The PDK used here is ASAP7 with modified .lib files: the timing, capacitance and power values were changed, while the .lef, .gds and wire RC files are unchanged. All results below are for the modified .lib, and differ from what the original PDK gives.

$ cat config.mk
export PLATFORM = asap7
export DESIGN_NAME = dram_result_reader
export DESIGN_NICKNAME = d
export VERILOG_FILES = /design/src/rtl/mm_pkg.sv /design/src/rtl/sync_fifo.sv /design/src/rtl/dram_result_reader.sv
export SDC_FILE = /design/constraint.sdc
export NUM_CORES = 1
export LEC_CHECK = 0
export ABC_AREA = 1
export BUFFER_PORTS_ARGS = -buffer_cell BUFx3_ASAP7_75t_R
export CAP_MARGIN = 0
export CORE_MARGIN = 3
export CORE_UTILIZATION = 55
export CORNER = WC
export DETAILED_ROUTE_END_ITERATION = 12
export PLACE_DENSITY = 0.75
export SLEW_MARGIN = 20
export SYNTH_ARGS = -nofsm -noshare
export SYNTH_HDL_FRONTEND = slang
export SYNTH_HIERARCHICAL = 1
export SYNTH_MINIMUM_KEEP_SIZE = 0
export SYNTH_SLANG_ARGS = --single-unit
export WC_NLDM_LIB_FILES = /design/modified/asap7sc7p5t_AO_RVT_SS_nldm_211120.lib /design/modified/asap7sc7p5t_INVBUF_RVT_SS_nldm_220122.lib /design/modified/asap7sc7p5t_OA_RVT_SS_nldm_211120.lib /design/modified/asap7sc7p5t_SIMPLE_RVT_SS_nldm_211120.lib /design/modified/asap7sc7p5t_SEQ_RVT_SS_nldm_220123.lib
$ cat constraint.sdc
# times in ps, capacitances in fF
create_clock -name i_clk -period 1140 [get_ports i_clk]
set_clock_uncertainty 5 [all_clocks]
set_input_delay 171 -clock i_clk [delete_from_list [all_inputs] [get_ports i_clk]]
set_output_delay 171 -clock i_clk [all_outputs]
set_load 1 [all_outputs]
$ cat src/rtl/mm_pkg.sv
// mm_pkg: shared constants and state encoding for the matrix-multiplier datapath
//   MM_ADDR_W / MM_DATA_W : default DRAM address and data widths
//   MM_*_ADDR / MM_RES_BASE : fixed result header and element locations in DRAM
//   rd_state_t            : result reader state encoding
package mm_pkg;
    localparam int MM_ADDR_W = 16;
    localparam int MM_DATA_W = 8;
    localparam logic [15:0] MM_ROWS_ADDR = 16'd0;
    localparam logic [15:0] MM_COLS_ADDR = 16'd1;
    localparam logic [15:0] MM_RES_BASE = 16'd2;
    typedef enum logic [2:0] {IDLE, RD_HDR, WAIT_HDR, STREAM, DRAIN, DONE} rd_state_t;
endpackage

$ cat src/rtl/sync_fifo.sv
// sync_fifo: first-word-fall-through FIFO with occupancy count
//   clk, rst_n        : clock, asynchronous active-low reset
//   flush             : synchronous clear of all contents (wins over push/pop)
//   push, wdata       : write port; the caller never pushes when full
//   pop               : consume the head word (ignored when empty)
//   rdata, valid      : head word (0 when empty) and non-empty flag
//   count             : current occupancy
module sync_fifo #(
    parameter int DEPTH = 4,
    parameter int WIDTH = 8
) (
    input  logic                           clk,
    input  logic                           rst_n,
    input  logic                           flush,
    input  logic                           push,
    input  logic [WIDTH-1:0]               wdata,
    input  logic                           pop,
    output logic [WIDTH-1:0]               rdata,
    output logic                           valid,
    output logic [$clog2(DEPTH+1)-1:0]     count
);
    localparam int PW = (DEPTH > 1) ? $clog2(DEPTH) : 1;
    localparam int CW = $clog2(DEPTH + 1);

    logic [WIDTH-1:0] mem [DEPTH];
    logic [PW-1:0] rd_ptr, wr_ptr;
    logic do_pop;

    function automatic logic [PW-1:0] bump(input logic [PW-1:0] p);
        return (p == PW'(DEPTH - 1)) ? '0 : p + 1'b1;
    endfunction

    assign valid  = (count != '0);
    assign rdata  = valid ? mem[rd_ptr] : '0;
    assign do_pop = pop && valid;

    always_ff @(posedge clk) begin
        if (push && !flush) mem[wr_ptr] <= wdata;
    end

    always_ff @(posedge clk or negedge rst_n) begin
        if (!rst_n) begin
            rd_ptr <= '0;
            wr_ptr <= '0;
            count  <= '0;
        end else if (flush) begin
            rd_ptr <= '0;
            wr_ptr <= '0;
            count  <= '0;
        end else begin
            if (push) wr_ptr <= bump(wr_ptr);
            if (do_pop) rd_ptr <= bump(rd_ptr);
            count <= count + CW'(push) - CW'(do_pop);
        end
    end
endmodule

$ cat src/rtl/dram_result_reader.sv
// dram_result_reader: drains the product matrix from DRAM after the core finishes
//   i_clk, i_rst_n      : core clock, asynchronous active-low reset
//   i_core_busy         : core busy; a falling edge starts a drain, a rise mid-drain aborts
//   o_dram_addr/o_dram_read/i_dram_in : DRAM read port (data RD_LAT cycles after read)
//   o_data/o_valid/i_ready : result byte stream toward the host link
//   o_active            : block owns the DRAM port
//   o_done              : one-cycle pulse after the last byte is accepted
//   o_error             : sticky abort flag, cleared on the next start
module dram_result_reader
    import mm_pkg::*;
#(
    parameter int                ADDR_W     = MM_ADDR_W,
    parameter int                DATA_W     = MM_DATA_W,
    parameter logic [ADDR_W-1:0] ROWS_ADDR  = ADDR_W'(MM_ROWS_ADDR),
    parameter logic [ADDR_W-1:0] COLS_ADDR  = ADDR_W'(MM_COLS_ADDR),
    parameter logic [ADDR_W-1:0] RES_BASE   = ADDR_W'(MM_RES_BASE),
    parameter int                RD_LAT     = 2,
    parameter int                FIFO_DEPTH = 4
) (
    input  logic              i_clk,
    input  logic              i_rst_n,
    input  logic              i_core_busy,
    output logic [ADDR_W-1:0] o_dram_addr,
    output logic              o_dram_read,
    input  logic [DATA_W-1:0] i_dram_in,
    output logic [DATA_W-1:0] o_data,
    output logic              o_valid,
    input  logic              i_ready,
    output logic              o_active,
    output logic              o_done,
    output logic              o_error
);
    localparam int CW = $clog2(FIFO_DEPTH + 1);
    localparam int TW = 2 * DATA_W;
    localparam logic [CW:0] LIMIT = (CW + 1)'(FIFO_DEPTH);

    rd_state_t state, state_n;
    logic busy_q, fall_q, hdr_phase, got_rows;
    logic [RD_LAT-1:0] ret_sr;
    logic [DATA_W-1:0] rows;
    logic [TW-1:0] total, idx, prod;
    logic [CW-1:0] outstanding, fifo_count;
    logic [CW:0] occ;
    logic [ADDR_W-1:0] addr_q;
    logic abort, ret, push, pop, rd_data, hdr_rd, fifo_valid;

    // A rise of busy while we own DRAM means the core restarted under us.
    assign abort   = i_core_busy && state != IDLE && state != DONE;
    assign ret     = ret_sr[RD_LAT-1];
    assign prod    = TW'(rows) * TW'(i_dram_in);
    assign push    = ret && (state == STREAM || state == DRAIN) && !abort;
    assign occ     = {1'b0, fifo_count} + {1'b0, outstanding};
    // Credits cover both buffered bytes and reads still in flight, so the FIFO can never overflow.
    assign rd_data = state == STREAM && !abort && idx < total && occ < LIMIT;
    assign hdr_rd  = state == RD_HDR && !abort;
    assign o_dram_read = hdr_rd || rd_data;
    assign o_dram_addr = !o_dram_read ? addr_q :
                         hdr_rd ? (hdr_phase ? COLS_ADDR : ROWS_ADDR) :
                         RES_BASE + ADDR_W'(idx);
    assign o_valid  = fifo_valid && !abort;
    assign pop      = o_valid && i_ready;
    assign o_active = state != IDLE;
    assign o_done   = state == DONE;

    sync_fifo #(.DEPTH(FIFO_DEPTH), .WIDTH(DATA_W)) u_fifo (
        .clk   (i_clk),
        .rst_n (i_rst_n),
        .flush (abort),
        .push  (push),
        .wdata (i_dram_in),
        .pop   (pop),
        .rdata (o_data),
        .valid (fifo_valid),
        .count (fifo_count)
    );

    always_comb begin
        state_n = state;
        case (state)
            IDLE:     if (fall_q) state_n = RD_HDR;
            RD_HDR:   if (hdr_phase) state_n = WAIT_HDR;
            WAIT_HDR: if (ret && got_rows) state_n = (prod == '0) ? DONE : STREAM;
            STREAM:   if (idx == total) state_n = DRAIN;
            // Leave in the cycle of the final handshake so o_done follows it directly.
            DRAIN:    if (outstanding == '0 && (fifo_count == '0 || (fifo_count == CW'(1) && pop)))
                          state_n = DONE;
            DONE:     state_n = IDLE;
            default:  state_n = IDLE;
        endcase
        if (abort) state_n = IDLE;
    end

    always_ff @(posedge i_clk or negedge i_rst_n) begin
        if (!i_rst_n) begin
            state       <= IDLE;
            busy_q      <= 1'b0;
            fall_q      <= 1'b0;
            hdr_phase   <= 1'b0;
            got_rows    <= 1'b0;
            ret_sr      <= '0;
            rows        <= '0;
            total       <= '0;
            idx         <= '0;
            outstanding <= '0;
            addr_q      <= '0;
            o_error     <= 1'b0;
        end else begin
            state       <= state_n;
            busy_q      <= i_core_busy;
            fall_q      <= busy_q && !i_core_busy;
            hdr_phase   <= hdr_rd && !hdr_phase;
            ret_sr      <= abort ? '0 : RD_LAT'({ret_sr, o_dram_read});
            addr_q      <= o_dram_addr;
            outstanding <= abort ? '0 : outstanding + CW'(rd_data) - CW'(push);
            if (rd_data) idx <= idx + 1'b1;
            if (state == IDLE) begin
                idx      <= '0;
                got_rows <= 1'b0;
            end
            // Header returns arrive in issue order: rows first, then cols.
            if (state == WAIT_HDR && ret && !abort) begin
                if (!got_rows) begin
                    rows     <= i_dram_in;
                    got_rows <= 1'b1;
                end else begin
                    total <= prod;
                end
            end
            if (state == IDLE && fall_q) o_error <= 1'b0;
            if (abort) o_error <= 1'b1;
        end
    end
endmodule

$ cat asap7_excerpts/config.mk
# From asap7/config.mk (excerpt)
# A value set with ?= is a default, which the design's own settings replace.
export DONT_USE_CELLS          = *x1p*_ASAP7* *xp*_ASAP7*
export DONT_USE_CELLS          += SDF* ICG*
export MIN_ROUTING_LAYER       ?= M2
export MIN_CLK_ROUTING_LAYER   ?= M4
export MAX_ROUTING_LAYER       ?= M7
$ cat asap7_excerpts/tech.lef
# From asap7/lef/asap7_tech_1x_201209.lef (excerpt)
LAYER M1
  TYPE ROUTING ;
  DIRECTION VERTICAL ;
  PITCH 0.036 ;
  WIDTH 0.018 ;
END M1
LAYER M2
  TYPE ROUTING ;
  DIRECTION HORIZONTAL ;
  WIDTH 0.018 ;
  PITCH 0.045 0.036 ;
END M2
LAYER M3
  TYPE ROUTING ;
  DIRECTION VERTICAL ;
  PITCH 0.036 ;
  WIDTH 0.018 ;
END M3
LAYER M4
  TYPE ROUTING ;
  DIRECTION HORIZONTAL ;
  PITCH 0.048 ;
  WIDTH 0.024 ;
END M4
LAYER M5
  TYPE ROUTING ;
  DIRECTION VERTICAL ;
  PITCH 0.048 ;
  WIDTH 0.024 ;
END M5
LAYER M6
  TYPE ROUTING ;
  DIRECTION HORIZONTAL ;
  PITCH 0.064 ;
  WIDTH 0.032 ;
END M6
LAYER M7
  TYPE ROUTING ;
  DIRECTION VERTICAL ;
  PITCH 0.064 ;
  WIDTH 0.032 ;
  TYPE ROUTING ;
  DIRECTION VERTICAL ;
END M7
# From asap7/lef/asap7sc7p5t_28_R_1x_220121a.lef (excerpt)
SITE asap7sc7p5t
  CLASS CORE ;
  SIZE 0.054 BY 0.270 ;
END asap7sc7p5t
$ cat asap7_excerpts/setRC.tcl
# From asap7/setRC.tcl (excerpt)
# kohm/um and fF/um, for estimates until the routed wires are extracted.
set_layer_rc -layer M2 -resistance 4.62311E-02 -capacitance 1.84542E-01
set_layer_rc -layer M3 -resistance 3.63251E-02 -capacitance 1.53955E-01
set_layer_rc -layer M4 -resistance 2.03083E-02 -capacitance 1.89434E-01
set_layer_rc -layer M5 -resistance 1.93005E-02 -capacitance 1.71593E-01
set_layer_rc -layer M6 -resistance 1.18619E-02 -capacitance 1.76146E-01
set_layer_rc -layer M7 -resistance 1.25311E-02 -capacitance 1.47030E-01
set_wire_rc -signal -resistance 3.23151E-02 -capacitance 1.73323E-01
set_wire_rc -clock -resistance 5.13971E-02 -capacitance 1.44549E-01
$ cat asap7_excerpts/modified/cells.lib
/* modified .lib (not the original values) */
/* Excerpt of the modified library that the flow read. Cells: for some kinds of gate, the type with
   the most instances after synthesis (run 1). It also covers part of the worst setup path after
   synthesis (run 1). Delay tables are given for some arcs of that path, cut to the rows and columns
   near its slews and loads. Of an arc's conditions, only those that set its delay on the path are
   kept. The other tables are samples, cut to their first index points. All files have the units and
   conditions of the first. Everything else is left out. */
/* /design/modified/asap7sc7p5t_AO_RVT_SS_nldm_211120.lib (modified) */
library (asap7sc7p5t_AO_RVT_SS_nldm_211120) {
  delay_model : table_lookup;
  capacitive_load_unit (1,ff);
  leakage_power_unit : "1pW";
  time_unit : "1ps";
  voltage_unit : "1V";
  nom_voltage : 0.63;
  lu_table_template (delay_template_7x7_x1) {
    variable_1 : input_net_transition;
    variable_2 : total_output_net_capacitance;
  }
  cell (AO21x1_ASAP7_75t_R) {
    area : 0.08748;
    leakage_power () {
      value : 1611.53;
    }
    pin (Y) {
      direction : output;
      function : "(A1 * A2) + (B)";
    }
    pin (A1) {
      direction : input;
      capacitance : 0.504216;
    }
    pin (A2) {
      direction : input;
      capacitance : 0.517687;
    }
    pin (B) {
      direction : input;
      capacitance : 0.518558;
    }
  }
  cell (AO32x1_ASAP7_75t_R) {
    area : 0.11664;
    pin (Y) {
      direction : output;
      function : "(A1 * A2 * A3) + (B1 * B2)";
      timing () {
        related_pin : "A2";
        timing_sense : positive_unate;
        timing_type : combinational;
        when : "(A1 * A3 * B1 * !B2)";
        cell_fall (delay_template_7x7_x1) {
          index_1 ("10, 20");
          index_2 ("0.72, 1.44, 2.88");
          values ( \
            "38.4824, 43.1517, 50.8387", \
            "40.6942, 45.3657, 53.0845" \
          );
        }
      }
    }
    pin (A1) {
      direction : input;
      capacitance : 0.457638;
    }
    pin (A2) {
      direction : input;
      capacitance : 0.375197;
    }
    pin (A3) {
      direction : input;
      capacitance : 0.422531;
    }
    pin (B1) {
      direction : input;
      capacitance : 0.407084;
    }
    pin (B2) {
      direction : input;
      capacitance : 0.365632;
    }
  }
}
/* /design/modified/asap7sc7p5t_INVBUF_RVT_SS_nldm_220122.lib (modified) */
library (asap7sc7p5t_INVBUF_RVT_SS_nldm_211120) {
  lu_table_template (delay_template_7x7_x1) {
    variable_1 : input_net_transition;
    variable_2 : total_output_net_capacitance;
  }
  cell (BUFx2_ASAP7_75t_R) {
    area : 0.0729;
    leakage_power () {
      value : 2677.98;
    }
    pin (Y) {
      direction : output;
      function : "A";
      timing () {
        related_pin : "A";
        timing_sense : positive_unate;
        timing_type : combinational;
        cell_fall (delay_template_7x7_x1) {
          index_1 ("5, 10, 20, 40");
          index_2 ("1.44, 2.88, 5.76");
          values ( \
            "25.475, 29.7503, 37.0179", \
            "26.9948, 31.2564, 38.5344", \
            "30.3217, 34.5984, 41.8666", \
            "36.7901, 41.0739, 48.3132" \
          );
        }
      }
    }
    pin (A) {
      direction : input;
      capacitance : 0.471045;
    }
  }
  cell (INVx1_ASAP7_75t_R) {
    area : 0.04374;
    leakage_power () {
      value : 862.733;
    }
    pin (Y) {
      direction : output;
      function : "!A";
      timing () {
        related_pin : "A";
        timing_sense : negative_unate;
        timing_type : combinational;
        cell_fall (delay_template_7x7_x1) {
          index_1 ("40, 80");
          index_2 ("0.72, 1.44");
          values ( \
            "10.9574, 14.3554", \
            "14.777, 19.6755" \
          );
        }
      }
    }
    pin (A) {
      direction : input;
      capacitance : 0.735033;
    }
  }
}
/* /design/modified/asap7sc7p5t_OA_RVT_SS_nldm_211120.lib (modified) */
library (asap7sc7p5t_OA_RVT_SS_nldm_211120) {
  lu_table_template (delay_template_7x7_x1) {
    variable_1 : input_net_transition;
    variable_2 : total_output_net_capacitance;
  }
  power_lut_template (power_template_7x7_x1) {
    variable_1 : input_transition_time;
    variable_2 : total_output_net_capacitance;
  }
  cell (OAI21x1_ASAP7_75t_R) {
    area : 0.11664;
    leakage_power () {
      value : 3684.78;
    }
    pin (Y) {
      direction : output;
      function : "(!A1 * !A2) + (!B)";
      timing () {
        related_pin : "A2";
        timing_sense : negative_unate;
        timing_type : combinational;
        cell_rise (delay_template_7x7_x1) {
          index_1 ("10, 20");
          index_2 ("0.72, 1.44");
          values ( \
            "9.00532, 11.5476", \
            "10.4022, 12.957" \
          );
        }
      }
      internal_power () {
        related_pin : "B";
        when : "(!A1 * A2)";
        rise_power (power_template_7x7_x1) {
          index_1 ("5, 10");
          index_2 ("0.72, 1.44");
          values ( \
            "0.395676, 0.400626", \
            "0.388643, 0.393583" \
          );
        }
      }
    }
    pin (A1) {
      direction : input;
      capacitance : 1.14135;
    }
    pin (A2) {
      direction : input;
      capacitance : 0.970547;
    }
    pin (B) {
      direction : input;
      capacitance : 1.29599;
    }
  }
}
/* /design/modified/asap7sc7p5t_SIMPLE_RVT_SS_nldm_211120.lib (modified) */
library (asap7sc7p5t_SIMPLE_RVT_SS_nldm_211120) {
  lu_table_template (delay_template_7x7_x1) {
    variable_1 : input_net_transition;
    variable_2 : total_output_net_capacitance;
  }
  power_lut_template (power_template_7x7_x1) {
    variable_1 : input_transition_time;
    variable_2 : total_output_net_capacitance;
  }
  cell (AND2x2_ASAP7_75t_R) {
    area : 0.08748;
    pin (Y) {
      direction : output;
      function : "(A * B)";
      timing () {
        related_pin : "B";
        timing_sense : positive_unate;
        timing_type : combinational;
        cell_rise (delay_template_7x7_x1) {
          index_1 ("10, 20, 40");
          index_2 ("1.44, 2.88, 5.76");
          values ( \
            "17.4889, 20.8413, 26.7297", \
            "19.3888, 22.7321, 28.641", \
            "23.1012, 26.4308, 32.3267" \
          );
        }
      }
    }
    pin (A) {
      direction : input;
      capacitance : 0.56832;
    }
    pin (B) {
      direction : input;
      capacitance : 0.622793;
    }
  }
  cell (AND3x1_ASAP7_75t_R) {
    area : 0.08748;
    leakage_power () {
      value : 2171.23;
    }
    pin (Y) {
      direction : output;
      function : "(A * B * C)";
    }
    pin (A) {
      direction : input;
      capacitance : 0.696808;
    }
    pin (B) {
      direction : input;
      capacitance : 0.649139;
    }
    pin (C) {
      direction : input;
      capacitance : 0.648136;
    }
  }
  cell (FAx1_ASAP7_75t_R) {
    area : 0.20412;
    leakage_power () {
      value : 4828.44;
    }
    pin (CON) {
      direction : output;
      function : "(!A * !B) + (!A * !CI) + (!B * !CI)";
    }
    pin (SN) {
      direction : output;
      function : "(A * B * !CI) + (A * !B * CI) + (!A * B * CI) + (!A * !B * !CI)";
      timing () {
        related_pin : "B";
        timing_sense : non_unate;
        timing_type : combinational;
        cell_rise (delay_template_7x7_x1) {
          index_1 ("10, 20, 40");
          index_2 ("0.72, 1.44");
          values ( \
            "37.8016, 52.8699", \
            "40.0807, 55.1394", \
            "44.8865, 59.8597" \
          );
        }
      }
    }
    pin (A) {
      direction : input;
      capacitance : 1.53009;
    }
    pin (B) {
      direction : input;
      capacitance : 1.67419;
    }
    pin (CI) {
      direction : input;
      capacitance : 1.27045;
    }
  }
  cell (NAND2x1_ASAP7_75t_R) {
    area : 0.08748;
    leakage_power () {
      value : 1438.06;
    }
    pin (Y) {
      direction : output;
      function : "(!A) + (!B)";
      timing () {
        related_pin : "B";
        timing_sense : negative_unate;
        timing_type : combinational;
        cell_fall (delay_template_7x7_x1) {
          index_1 ("20, 40, 80");
          index_2 ("0.72, 1.44");
          values ( \
            "8.60095, 10.9124", \
            "11.102, 14.2761", \
            "14.2114, 18.5654" \
          );
        }
      }
    }
    pin (A) {
      direction : input;
      capacitance : 1.17462;
    }
    pin (B) {
      direction : input;
      capacitance : 1.17404;
    }
  }
  cell (NOR2x1_ASAP7_75t_R) {
    area : 0.08748;
    leakage_power () {
      value : 1650.09;
    }
    pin (Y) {
      direction : output;
      function : "(!A * !B)";
      timing () {
        related_pin : "B";
        timing_sense : negative_unate;
        timing_type : combinational;
        cell_rise (delay_template_7x7_x1) {
          index_1 ("10, 20");
          index_2 ("0.72, 1.44");
          values ( \
            "7.82745, 10.5921", \
            "9.578, 12.3233" \
          );
        }
      }
      internal_power () {
        related_pin : "B";
        rise_power (power_template_7x7_x1) {
          index_1 ("5, 10, 20");
          index_2 ("0.72, 1.44");
          values ( \
            "0.232782, 0.23617", \
            "0.226541, 0.230604", \
            "0.221506, 0.224812" \
          );
        }
      }
    }
    pin (A) {
      direction : input;
      capacitance : 0.799174;
    }
    pin (B) {
      direction : input;
      capacitance : 0.812306;
    }
  }
  cell (OR3x1_ASAP7_75t_R) {
    area : 0.08748;
    leakage_power () {
      value : 1237.79;
    }
    pin (Y) {
      direction : output;
      function : "(A) + (B) + (C)";
      timing () {
        related_pin : "A";
        timing_sense : positive_unate;
        timing_type : combinational;
        cell_rise (delay_template_7x7_x1) {
          index_1 ("5, 10, 20");
          index_2 ("0.72, 1.44, 2.88");
          values ( \
            "11.743, 14.7179, 20.4185", \
            "12.8076, 15.7971, 21.5245", \
            "14.9306, 17.9043, 23.5666" \
          );
        }
      }
    }
    pin (A) {
      direction : input;
      capacitance : 0.67549;
    }
    pin (B) {
      direction : input;
      capacitance : 0.628411;
    }
    pin (C) {
      direction : input;
      capacitance : 0.629052;
    }
  }
  cell (TIEHIx1_ASAP7_75t_R) {
    area : 0.04374;
    leakage_power () {
      value : 2.04262;
    }
    pin (H) {
      direction : output;
      function : "1";
    }
  }
  cell (XOR2x2_ASAP7_75t_R) {
    area : 0.16038;
    leakage_power () {
      value : 5463.94;
    }
    pin (Y) {
      direction : output;
      function : "(A * !B) + (!A * B)";
      timing () {
        related_pin : "B";
        timing_sense : positive_unate;
        timing_type : combinational;
        when : "!A";
        cell_fall (delay_template_7x7_x1) {
          index_1 ("5, 10, 20");
          index_2 ("1.44, 2.88");
          values ( \
            "28.849, 32.8511", \
            "29.8151, 33.8231", \
            "31.5301, 35.5388" \
          );
        }
      }
    }
    pin (A) {
      direction : input;
      capacitance : 0.728639;
    }
    pin (B) {
      direction : input;
      capacitance : 0.774994;
    }
  }
}
/* /design/modified/asap7sc7p5t_SEQ_RVT_SS_nldm_220123.lib (modified) */
library (asap7sc7p5t_SEQ_RVT_SS_nldm_220123) {
  lu_table_template (delay_template_7x7) {
    variable_1 : input_net_transition;
    variable_2 : total_output_net_capacitance;
  }
  power_lut_template (passive_power_template_7x1) {
    variable_1 : input_transition_time;
  }
  cell (DFFASRHQNx1_ASAP7_75t_R) {
    area : 0.37908;
    leakage_power () {
      value : 3684.04;
    }
    pin (QN) {
      direction : output;
      function : "IQN";
      timing () {
        related_pin : "CLK";
        timing_sense : non_unate;
        timing_type : rising_edge;
        cell_rise (delay_template_7x7) {
          index_1 ("5, 10, 20");
          index_2 ("0.72, 1.44");
          values ( \
            "46.0008, 50.9606", \
            "47.1244, 52.0931", \
            "49.3926, 54.3661" \
          );
        }
      }
    }
    pin (CLK) {
      direction : input;
      capacitance : 0.412283;
      internal_power () {
        when : "(!D * !RESETN * !SETN * !QN)";
        rise_power (passive_power_template_7x1) {
          index_1 ("5, 10, 20");
          values ( \
            "0.26958, 0.267584, 0.264422" \
          );
        }
      }
    }
    pin (D) {
      direction : input;
      capacitance : 0.50142;
    }
    pin (RESETN) {
      direction : input;
      capacitance : 0.668824;
    }
    pin (SETN) {
      direction : input;
      capacitance : 0.975089;
    }
    ff (IQN,IQNN) {
      clear : "!SETN";
      clocked_on : "CLK";
      next_state : "!D";
      preset : "!RESETN";
    }
  }
}
(results with the modified .lib)
# The excerpt's cells in the synthesized netlist (run 1)
synth_cell_usage:
  columns: ["cell_type", "n", "total_area_um2"]
  rows:
  - ["NOR2x1", 169, 14.784]
  - ["INVx1", 139, 6.080]
  - ["NAND2x1", 102, 8.923]
  - ["OAI21x1", 81, 9.448]
  - ["DFFASRHQNx1", 76, 28.810]
  - ["FAx1", 37, 7.552]
  - ["AND3x1", 36, 3.149]
  - ["AND2x2", 33, 2.887]
  - ["AO21x1", 26, 2.274]
  - ["XOR2x2", 23, 3.689]
  - ["OR3x1", 16, 1.400]
  - ["BUFx2", 14, 1.021]
  - ["AO32x1", 2, 0.233]
  - ["TIEHIx1", 2, 0.087]
  - ["types not in the excerpt (29)", 213, 33.315]
  - ["total", 969, 123.653]

# Cell delays on the worst setup path before layout (run 1)
# Ideal clock, no wire load.
synth_path_start:
  path_type: "input port to flip-flop"
  port_arrival_ps: 171.0
synth_path_arcs:
  columns: ["cell_type", "arc", "edge_in_out", "input_transition_ps", "fanout", "load_fF", "cell_delay_ps", "out_arrival_ps"]
  rows:
  - ["INVx1", "A -> Y", "fall -> rise", 0.0, 8, 6.50, 27.6, 198.6]
  - ["NOR2x1", "B -> Y", "rise -> fall", 58.2, 1, 0.77, 14.1, 212.7]
  - ["XOR2x2", "B -> Y", "fall -> fall", 13.5, 2, 1.10, 29.5, 242.2]
  - ["AO32x1", "A2 -> Y", "fall -> fall", 12.3, 1, 0.47, 37.4, 279.6]
  - ["BUFx2", "A -> Y", "fall -> fall", 14.5, 1, 1.67, 29.2, 308.7]
  - ["FAx1", "B -> SN", "fall -> rise", 14.8, 1, 0.74, 39.2, 347.9]
  - ["INVx1", "A -> Y", "rise -> fall", 43.1, 1, 1.27, 13.9, 361.9]
  - ["FAx1", "CI -> CON", "fall -> rise", 14.4, 3, 2.23, 37.1, 399.0]
  - ["FAx1", "CON -> SN", "rise -> fall", 69.6, 1, 0.73, 22.3, 421.3]
  - ["INVx1", "A -> Y", "fall -> rise", 28.6, 1, 1.27, 13.2, 434.5]
  - ["FAx1", "CI -> SN", "rise -> rise", 16.0, 2, 1.95, 65.0, 499.4]
  - ["NOR2x1", "A -> Y", "rise -> fall", 80.0, 2, 1.25, 21.6, 521.0]
  - ["INVx1", "A -> Y", "fall -> rise", 21.1, 2, 1.76, 13.7, 534.8]
  - ["AND2x2", "B -> Y", "rise -> rise", 18.7, 3, 3.24, 23.2, 558.0]
  - ["OAI21x1", "B -> Y", "rise -> fall", 18.2, 2, 2.02, 11.9, 569.9]
  - ["NOR3x1", "A -> Y", "fall -> rise", 15.0, 3, 2.32, 15.6, 585.4]
  - ["NOR2x1", "A -> Y", "rise -> fall", 25.9, 1, 1.13, 12.5, 597.9]
  - ["OAI21x1", "A1 -> Y", "fall -> rise", 12.8, 3, 2.17, 14.7, 612.6]
  - ["AND2x2", "B -> Y", "rise -> rise", 23.4, 2, 1.82, 20.9, 633.5]
  - ["OAI21x1", "A1 -> Y", "rise -> fall", 12.6, 1, 1.05, 7.8, 641.3]
  - ["NOR3x1", "A -> Y", "fall -> rise", 10.5, 2, 2.04, 13.8, 655.2]
  - ["NAND2x1", "B -> Y", "rise -> fall", 23.5, 1, 0.81, 9.4, 664.5]
  - ["NOR2x1", "B -> Y", "fall -> rise", 10.2, 1, 0.81, 8.2, 672.7]
  - ["NOR2x1", "B -> Y", "rise -> fall", 11.3, 1, 0.97, 7.9, 680.6]
  - ["OAI21x1", "A2 -> Y", "fall -> rise", 10.6, 1, 0.50, 8.3, 688.9]
synth_path_end:
  arrival_ps: 688.9
  required_time_ps: 1114.7
  slack_ps: 425.8

(results with the modified .lib)
==> impl_results.md, run 1 <==
* Status: completed
* Max Fclk at 1470 MHz
* CTS tree: built
* CP arrival at 744 ps
* IO Port Bufs at 40
* Max-slew headroom at 0.318
* CTS max path bufs at 2
* Adder-cell area share of the yosys netlist at 0.0653
* Vias at 7444
* # rows at 54
* CTS Hold Buffers Added at 0
* H-Tree Depth at 3
* Cts repair resizes at 0
* Grt ovf at 0
* Grt M4 use at 0.0165
* Grt peak-use layer: M2
* Core Area at 218 sq um
* FF-to-FF Start: rows[0]
* Slowest CP cell: FAx1
* Synth Flop Type: DFFASRHQNx1
* Final Hold Slack at 30.3 ps
* Kind of critical path: primary input to flop
* Root buf cell: BUFx4
* Syn Std Cell Area at 124 sq um
* Total CTS buffers at 9
* Async SR Flop Fraction at 0.704
* Setup violations, final at 0
* Min cycle time layout at 679 ps
* R2r setup slk at ~500 ps
* Worst-Skew Late Latency at 91 ps
* Nets at 1103
* Placer's final routability congestion estimate at between 0.5 and 0.6
* M2 Use GR at 0.131
* Vias in the first global route at 6979
* Initial drt markers at 129
* Pin count of the biggest net entering global routing at between 50 and 60
* Chip Height at around 21 um
* Layout cell share with drive strength beyond 1 at 0.206
* Initial Util at 0.567
* Synth warn at 33
* Routed WL at slightly below 2 mm
* CTS sink count at approximately 110
* Synth cell types at 43
* Die span in x at 21.0 um
* Post-route ant nets at 0
* ANT cells at 0
* First-pass GRT wire length at 3.35 mm
* Post-DR vias/cell at 6.38
* Max-cap violations at 0
* Setup crit start kind: primary input
* Simple-gate share of the synthesized area at 0.317
* Crit path max fanout at 8
* Pre-antenna DRT Iters at 4
* Required @ worst endpoint at around 1200 ps
* XOR/XNOR Fraction of Synth Area at 0.0485
* Reg clk slew, reported paths at 43 ps
* Max Transition Viols Final at 0
* Area delta synth->final at 5.12%
* Post-synthesis compound-gate area fraction at 0.158
* M3 Resource Use GR at 0.116
* Largest family of logic cells by synthesized area: simple AND/OR/NAND/NOR gates
* Critical path cell sequence: BUFx3 -> INVx1 -> NOR2x1 -> FAx1 -> XOR2x2 -> FAx1 -> FAx1 -> INVx1 -> FAx1 -> NOR3x1 -> AND3x1 -> OAI21x1 -> NOR2x1 -> OAI21x1 -> NOR3x1 -> OAI21x1 -> NOR3x1 -> NAND2x1 -> NOR2x1 -> NOR2x1 -> OAI21x1
* Mapped Cells at roughly 970
* IO Count at 41
* Slew @ Worst Pin at 218 ps
* Tcrit/Tclk final at 0.596
* Area contributors post-synth: DFFASRHQNx1 (23%), NOR2x1 (12%), OAI21x1 (7.6%)
* Largest area contributor in the netlist: DFFASRHQNx1
* Avg Cell Area, Syn at 0.128 sq um
* CP max stage delay at 86 ps
* Drt drc at 0
* Worst Setup SP: i_dram_in[3]
* Crit end category: flop
* Worst Min Path Start: busy_q
* FF+latch count, synth at between 100 and 150
* Critical path buffers and inverters at 3
* Seq/Total Area, Yosys at 0.308
* HPWL Detailed at 1.63 mm
* Final Hold Viols at 0
* Yosys top cell area share at 0.233
* RSZ-0062 raised after global routing: false
* Tot GR Track Use at 0.0565
* Die ar. at 441 sq um
* Setup Fix Bufs, Post-CTS at 0
* Worst Hold Class: flop to flop
* Final TNS setup at 0 ps
* Delay-heaviest family, CP: adder cells
* Avg WL per Cell at 1.70 um
## cells by family after synthesis
family | after synthesis
AOI/OAI and AO/OA | 172
xor gates and xnor gates | 37
adders and majority gates | 41
buffers and inverters | 197
DFF | 108
other | 2
and+or+nand+nor | 412
## cells in the mapped netlist (6+ instances only)
| cell type | number |
|---|---|
| AND2x2 | 33 |
| AND3x1 | 36 |
| AND3x2 | 7 |
| AO21x1 | 26 |
| AOI21x1 | 8 |
| BUFx12f | 9 |
| BUFx2 | 14 |
| BUFx3 | 11 |
| BUFx6f | 8 |
| DFFASRHQNx1 | 76 |
| DFFHQNx1 | 32 |
| FAx1 | 37 |
| INVx1 | 139 |
| INVx2 | 12 |
| NAND2x1 | 102 |
| NAND2x2 | 7 |
| NOR2x1 | 169 |
| NOR2x2 | 6 |
| NOR3x1 | 17 |
| OA21x2 | 31 |
| OAI21x1 | 81 |
| OAI22x1 | 13 |
| OR3x1 | 16 |
| XNOR2x2 | 10 |
| XOR2x2 | 23 |
## stage by stage
| step | setup WS (ps) | util | cell area (sq um) | cells |
|---|---|---|---|---|
| final | 461 | 0.596 | 130 | 1167 |
| after global routing | 433 | 0.596 | 130 | 1167 |
| after CTS | 463 | 0.596 | 130 | 1167 |
| after detailed placement | 370 | 0.588 | 128 | 1151 |
| after global placement | 377 | 0.588 | 128 | 1151 |
| after floorplan | 426 | - | 127 | 1043 |
## metal layers
metal	wire length (um)	part of all wire
M7	0	0
M4	136	0.069
M3	999	0.50
M2	811	0.41
M5	37	0.019
M6	0	0
## layout make-up
class	instances	area, sq um
clock inverters	4	0.350
well taps	108	3.15
repair buffers	42	3.67
inverters	155	7.07
clock buffers	12	1.43
multi-input cells	662	72.8
fillers	1214	88.1
flip-flops and latches	108	38.1
tie cells	76	3.32
## sequential cells by signal, summed over array words and instances (netlist names), 2 cells and up
name / cells
u_fifo/count: 3
u_fifo/mem: 32
addr_q: 16
rows: 8
ret_sr: 2
u_fifo/rd_ptr: 2
state: 3
u_fifo/wr_ptr: 2
outstanding: 3
total: 16
idx: 16
## cells in the final DEF, fill, tap and decap left out, types with 31 or more instances in the layout
cell         instances
FAx1                37
DFFASRHQNx1         76
DFFHQNx1            32
AND2x2              33
OAI21x1             81
BUFx3               42
INVx1              139
OA21x2              31
TIEHIx1             76
NOR2x1             169
AND3x1              36
NAND2x1            102
## path summary, 6_finish.rpt
| check | to | cells past startpoint |
|---|---|---|
| worst max-delay path | state[2] | 21 |
| worst min-delay path | fall_q | 1 |
| worst max register to register | state[2] | 21 |
| worst min register to register | fall_q | 1 |
| max in group asynchronous | total[11] | 2 |
| min in group asynchronous | addr_q[0] | 1 |
Power of run 1 is left out: the tool's default activity adds up to more than one toggle a clock period on the data nets, which glitch-free logic cannot reach.
==> run 2, diff against run 1 <==
--- a/config.mk
+++ b/config.mk
@@ -12,7 +12,7 @@
 export CORE_UTILIZATION = 55
 export CORNER = WC
 export DETAILED_ROUTE_END_ITERATION = 12
-export PLACE_DENSITY = 0.75
+export PLACE_DENSITY = 0.77
 export SLEW_MARGIN = 20
 export SYNTH_ARGS = -nofsm -noshare
 export SYNTH_HDL_FRONTEND = slang
==> constraint.sdc (replaced) <==
# times in ps, capacitances in fF
create_clock -name i_clk -period 580 [get_ports i_clk]
set_clock_uncertainty 5 [all_clocks]
set_input_delay 87 -clock i_clk [delete_from_list [all_inputs] [get_ports i_clk]]
set_output_delay 87 -clock i_clk [all_outputs]
set_load 1 [all_outputs]
(results with the modified .lib)
==> impl_results.md, run 2 (synthesized netlist as in run 1, its figures left out) <==
* Drt drc at 0 (unchanged)
* Final Hold Slack at 19.1 ps (was 30.3 ps)
* Crit path max fanout at 2 (was 8)
* Slew @ Worst Pin at 172 ps (was 218 ps)
* CP max stage delay at 70 ps (was 86 ps)
* Tot GR Track Use at 0.0590 (was 0.0565)
* Final TNS setup at -52.9 ps (was 0 ps)
* Final Non-Filler Cells at 1278 (was 1167)
* Slowest CP cell: FAx1 (unchanged)
* Tcrit/Tclk final at 1.04
* Max-slew headroom at 0.462 (was 0.318)
* Setup crit start kind: flop (was primary input)
* Pin count of the biggest net entering global routing at 40 (was 51)
* Initial Util at 0.567 (unchanged)
* Fillcell total at 1161 (was 1214)
* Reg clk slew, reported paths at 46 ps (was 43 ps)
* Kind of critical path: flop to flop (was primary input to flop)
* Core Area at 218 sq um (unchanged)
* Area occupied by multi-input gates at 73.1 sq um (was 72.8 sq um)
* Setup violations, final at 6 (was 0)
* Delay-heaviest family, CP: adder cells (unchanged)
* Vias in the first global route at 7491 (was 6979)
* Layout cell share with drive strength beyond 1 at 0.291 (was 0.206)
* Worst-Skew Late Latency at 93 ps (was 91 ps)
* Status: finished, violations left (was completed)
* Worst Setup SP: rows[1] (was i_dram_in[3])
* Setup WS post-layout at -20.7 ps (was 461 ps)
* Required @ worst endpoint at 648 ps (was 1204 ps)
* Worst Min Path Start: i_core_busy (was busy_q)
* RSZ-0062 raised after global routing: true (was false)
* CTS tree: built (unchanged)
* FF-to-FF Start: rows[1] (was rows[0])
* Final Hold Viols at 0 (unchanged)
* Vias at 8042 (was 7444)
* Dpl cells at 1244 (was 1151)
* Pre-antenna DRT Iters at 4 (unchanged)
* Max-cap violations at 0 (unchanged)
* IO Count at 41 (unchanged)
* Area delta synth->final at 14.1% (was 5.12%)
* Post-route ant nets at 0 (unchanged)
* Max reg flops at 32 (unchanged)
* Failing checks: setup timing
* CP arrival at 669 ps (was 744 ps)
* ANT cells at 0 (unchanged)
* Placer's final routability congestion estimate at 0.559 (was 0.545)
* CTS sink count at 108 (unchanged)
* # rows at 54 (unchanged)
* Avg WL per Cell at 1.63 um (was 1.70 um)
* Min cycle time layout at roughly 600 ps
* Most frequent cells in the layout: NOR2x1 (164), BUFx3 (146), INVx1 (133), NAND2x1 (102), OAI21x1 (81) (was NOR2x1 (169), INVx1 (139), NAND2x1 (102), OAI21x1 (81))
* Max Transition Viols Final at 0 (unchanged)
* CTS max path bufs at 2 (unchanged)
* Max Fclk at 1660 MHz
* Total CTS buffers at 9 (unchanged)
* Crit end category: flop (unchanged)
* First-pass GRT wire length at 3.50 mm (was 3.35 mm)
* Largest Register: u_fifo/mem (unchanged)
* Most common cell after layout, fill and taps aside: NOR2x1 (unchanged)
* Critical path buffers and inverters at 3 (unchanged)
* Routed WL at 2.08 mm (was 1.99 mm)
* HPWL Detailed at 1.71 mm (was 1.63 mm)
* Chip Height at 21.0 um (unchanged)
* Die ar. at 441 sq um (unchanged)
* Initial drt markers at 106 (was 129)
* IO Port Bufs at 40 (unchanged)
* Post-DR vias/cell at 6.29 (was 6.38)
* Nets at 1214 (was 1103)
* Worst Hold Class: primary input to flop (was flop to flop)
* Die span in x at 21.0 um (unchanged)
* Root buf cell: BUFx4 (unchanged)
* Critical path cell sequence: BUFx3 -> INVx1 -> NAND2x1 -> NOR2x1 -> FAx1 -> XOR2x2 -> FAx1 -> FAx1 -> INVx1 -> FAx1 -> NOR3x1 -> AND3x1 -> OAI21x1 -> NOR2x1 -> OAI21x1 -> NOR3x1 -> OAI21x1 -> NOR3x1 -> NAND2x1 -> NOR2x1 -> NOR2x1 -> OAI21x1 (was BUFx3 -> INVx1 -> NOR2x1 -> FAx1 -> XOR2x2 -> FAx1 -> FAx1 -> INVx1 -> FAx1 -> NOR3x1 -> AND3x1 -> OAI21x1 -> NOR2x1 -> OAI21x1 -> NOR3x1 -> OAI21x1 -> NOR3x1 -> NAND2x1 -> NOR2x1 -> NOR2x1 -> OAI21x1)
* Register area at 38.1 sq um (unchanged)
* H-Tree Depth at 3 (unchanged)
* Grt ovf at 0 (unchanged)
[run 2: cell types whose count changed in the layout (fill, tap and decap cells not counted), sizes merged]
cell / delta
BUF: +109
CKINVDC: +2
[run 2: metal layers]
layer	routed length (um)	up-vias	global-route usage
M2	834	4485	0.135
M4	144	35	0.0164
M1	-	3250	-
M6	0	0	0
M3	1070	272	0.123
M7	0	-	0
M5	34	0	0.0105
[run 2: timing repair]
item                                   in CTS  in global routing
setup buffers                              16                  2
pin swaps                                  34                 12
endpoints found under the hold margin       2                  0
hold buffers                                1                  0
resized for setup                           4                  0
cloned                                      0                  0
setup endpoints to repair                   7                  8
[run 2: path summary, 6_finish.rpt]
kind,to,slack (ps),depth (start not counted)
setup reg to reg,state[2],-21,22
hold / removal,busy_q,19,2
hold reg to reg,fall_q,35,1
min in group asynchronous,u_fifo/count[1],22,1
max in group asynchronous,idx[13],415,2
setup / recovery,state[2],-21,22
[run 2: layout make-up]
class	instances	area share
multi-input combinational	662	0.519
sequential	108	0.270
timing repair buffer	153	0.0973
inverter	155	0.0561
tie	76	0.0236
tap	108	0.0223
clock buffer	10	0.00796
clock inverter	6	0.00372
[run 2: metrics by stage]
step                setup WS (ps)  cell area (sq um)   util
floorplan                   -20.7                128      -
global placement            -64.4                138  0.631
detailed placement          -72.8                138  0.631
CTS                         -21.2                141  0.646
global route                -57.2                141  0.647
finish                      -20.7                141  0.647
Power of run 2 is left out for the same reason.
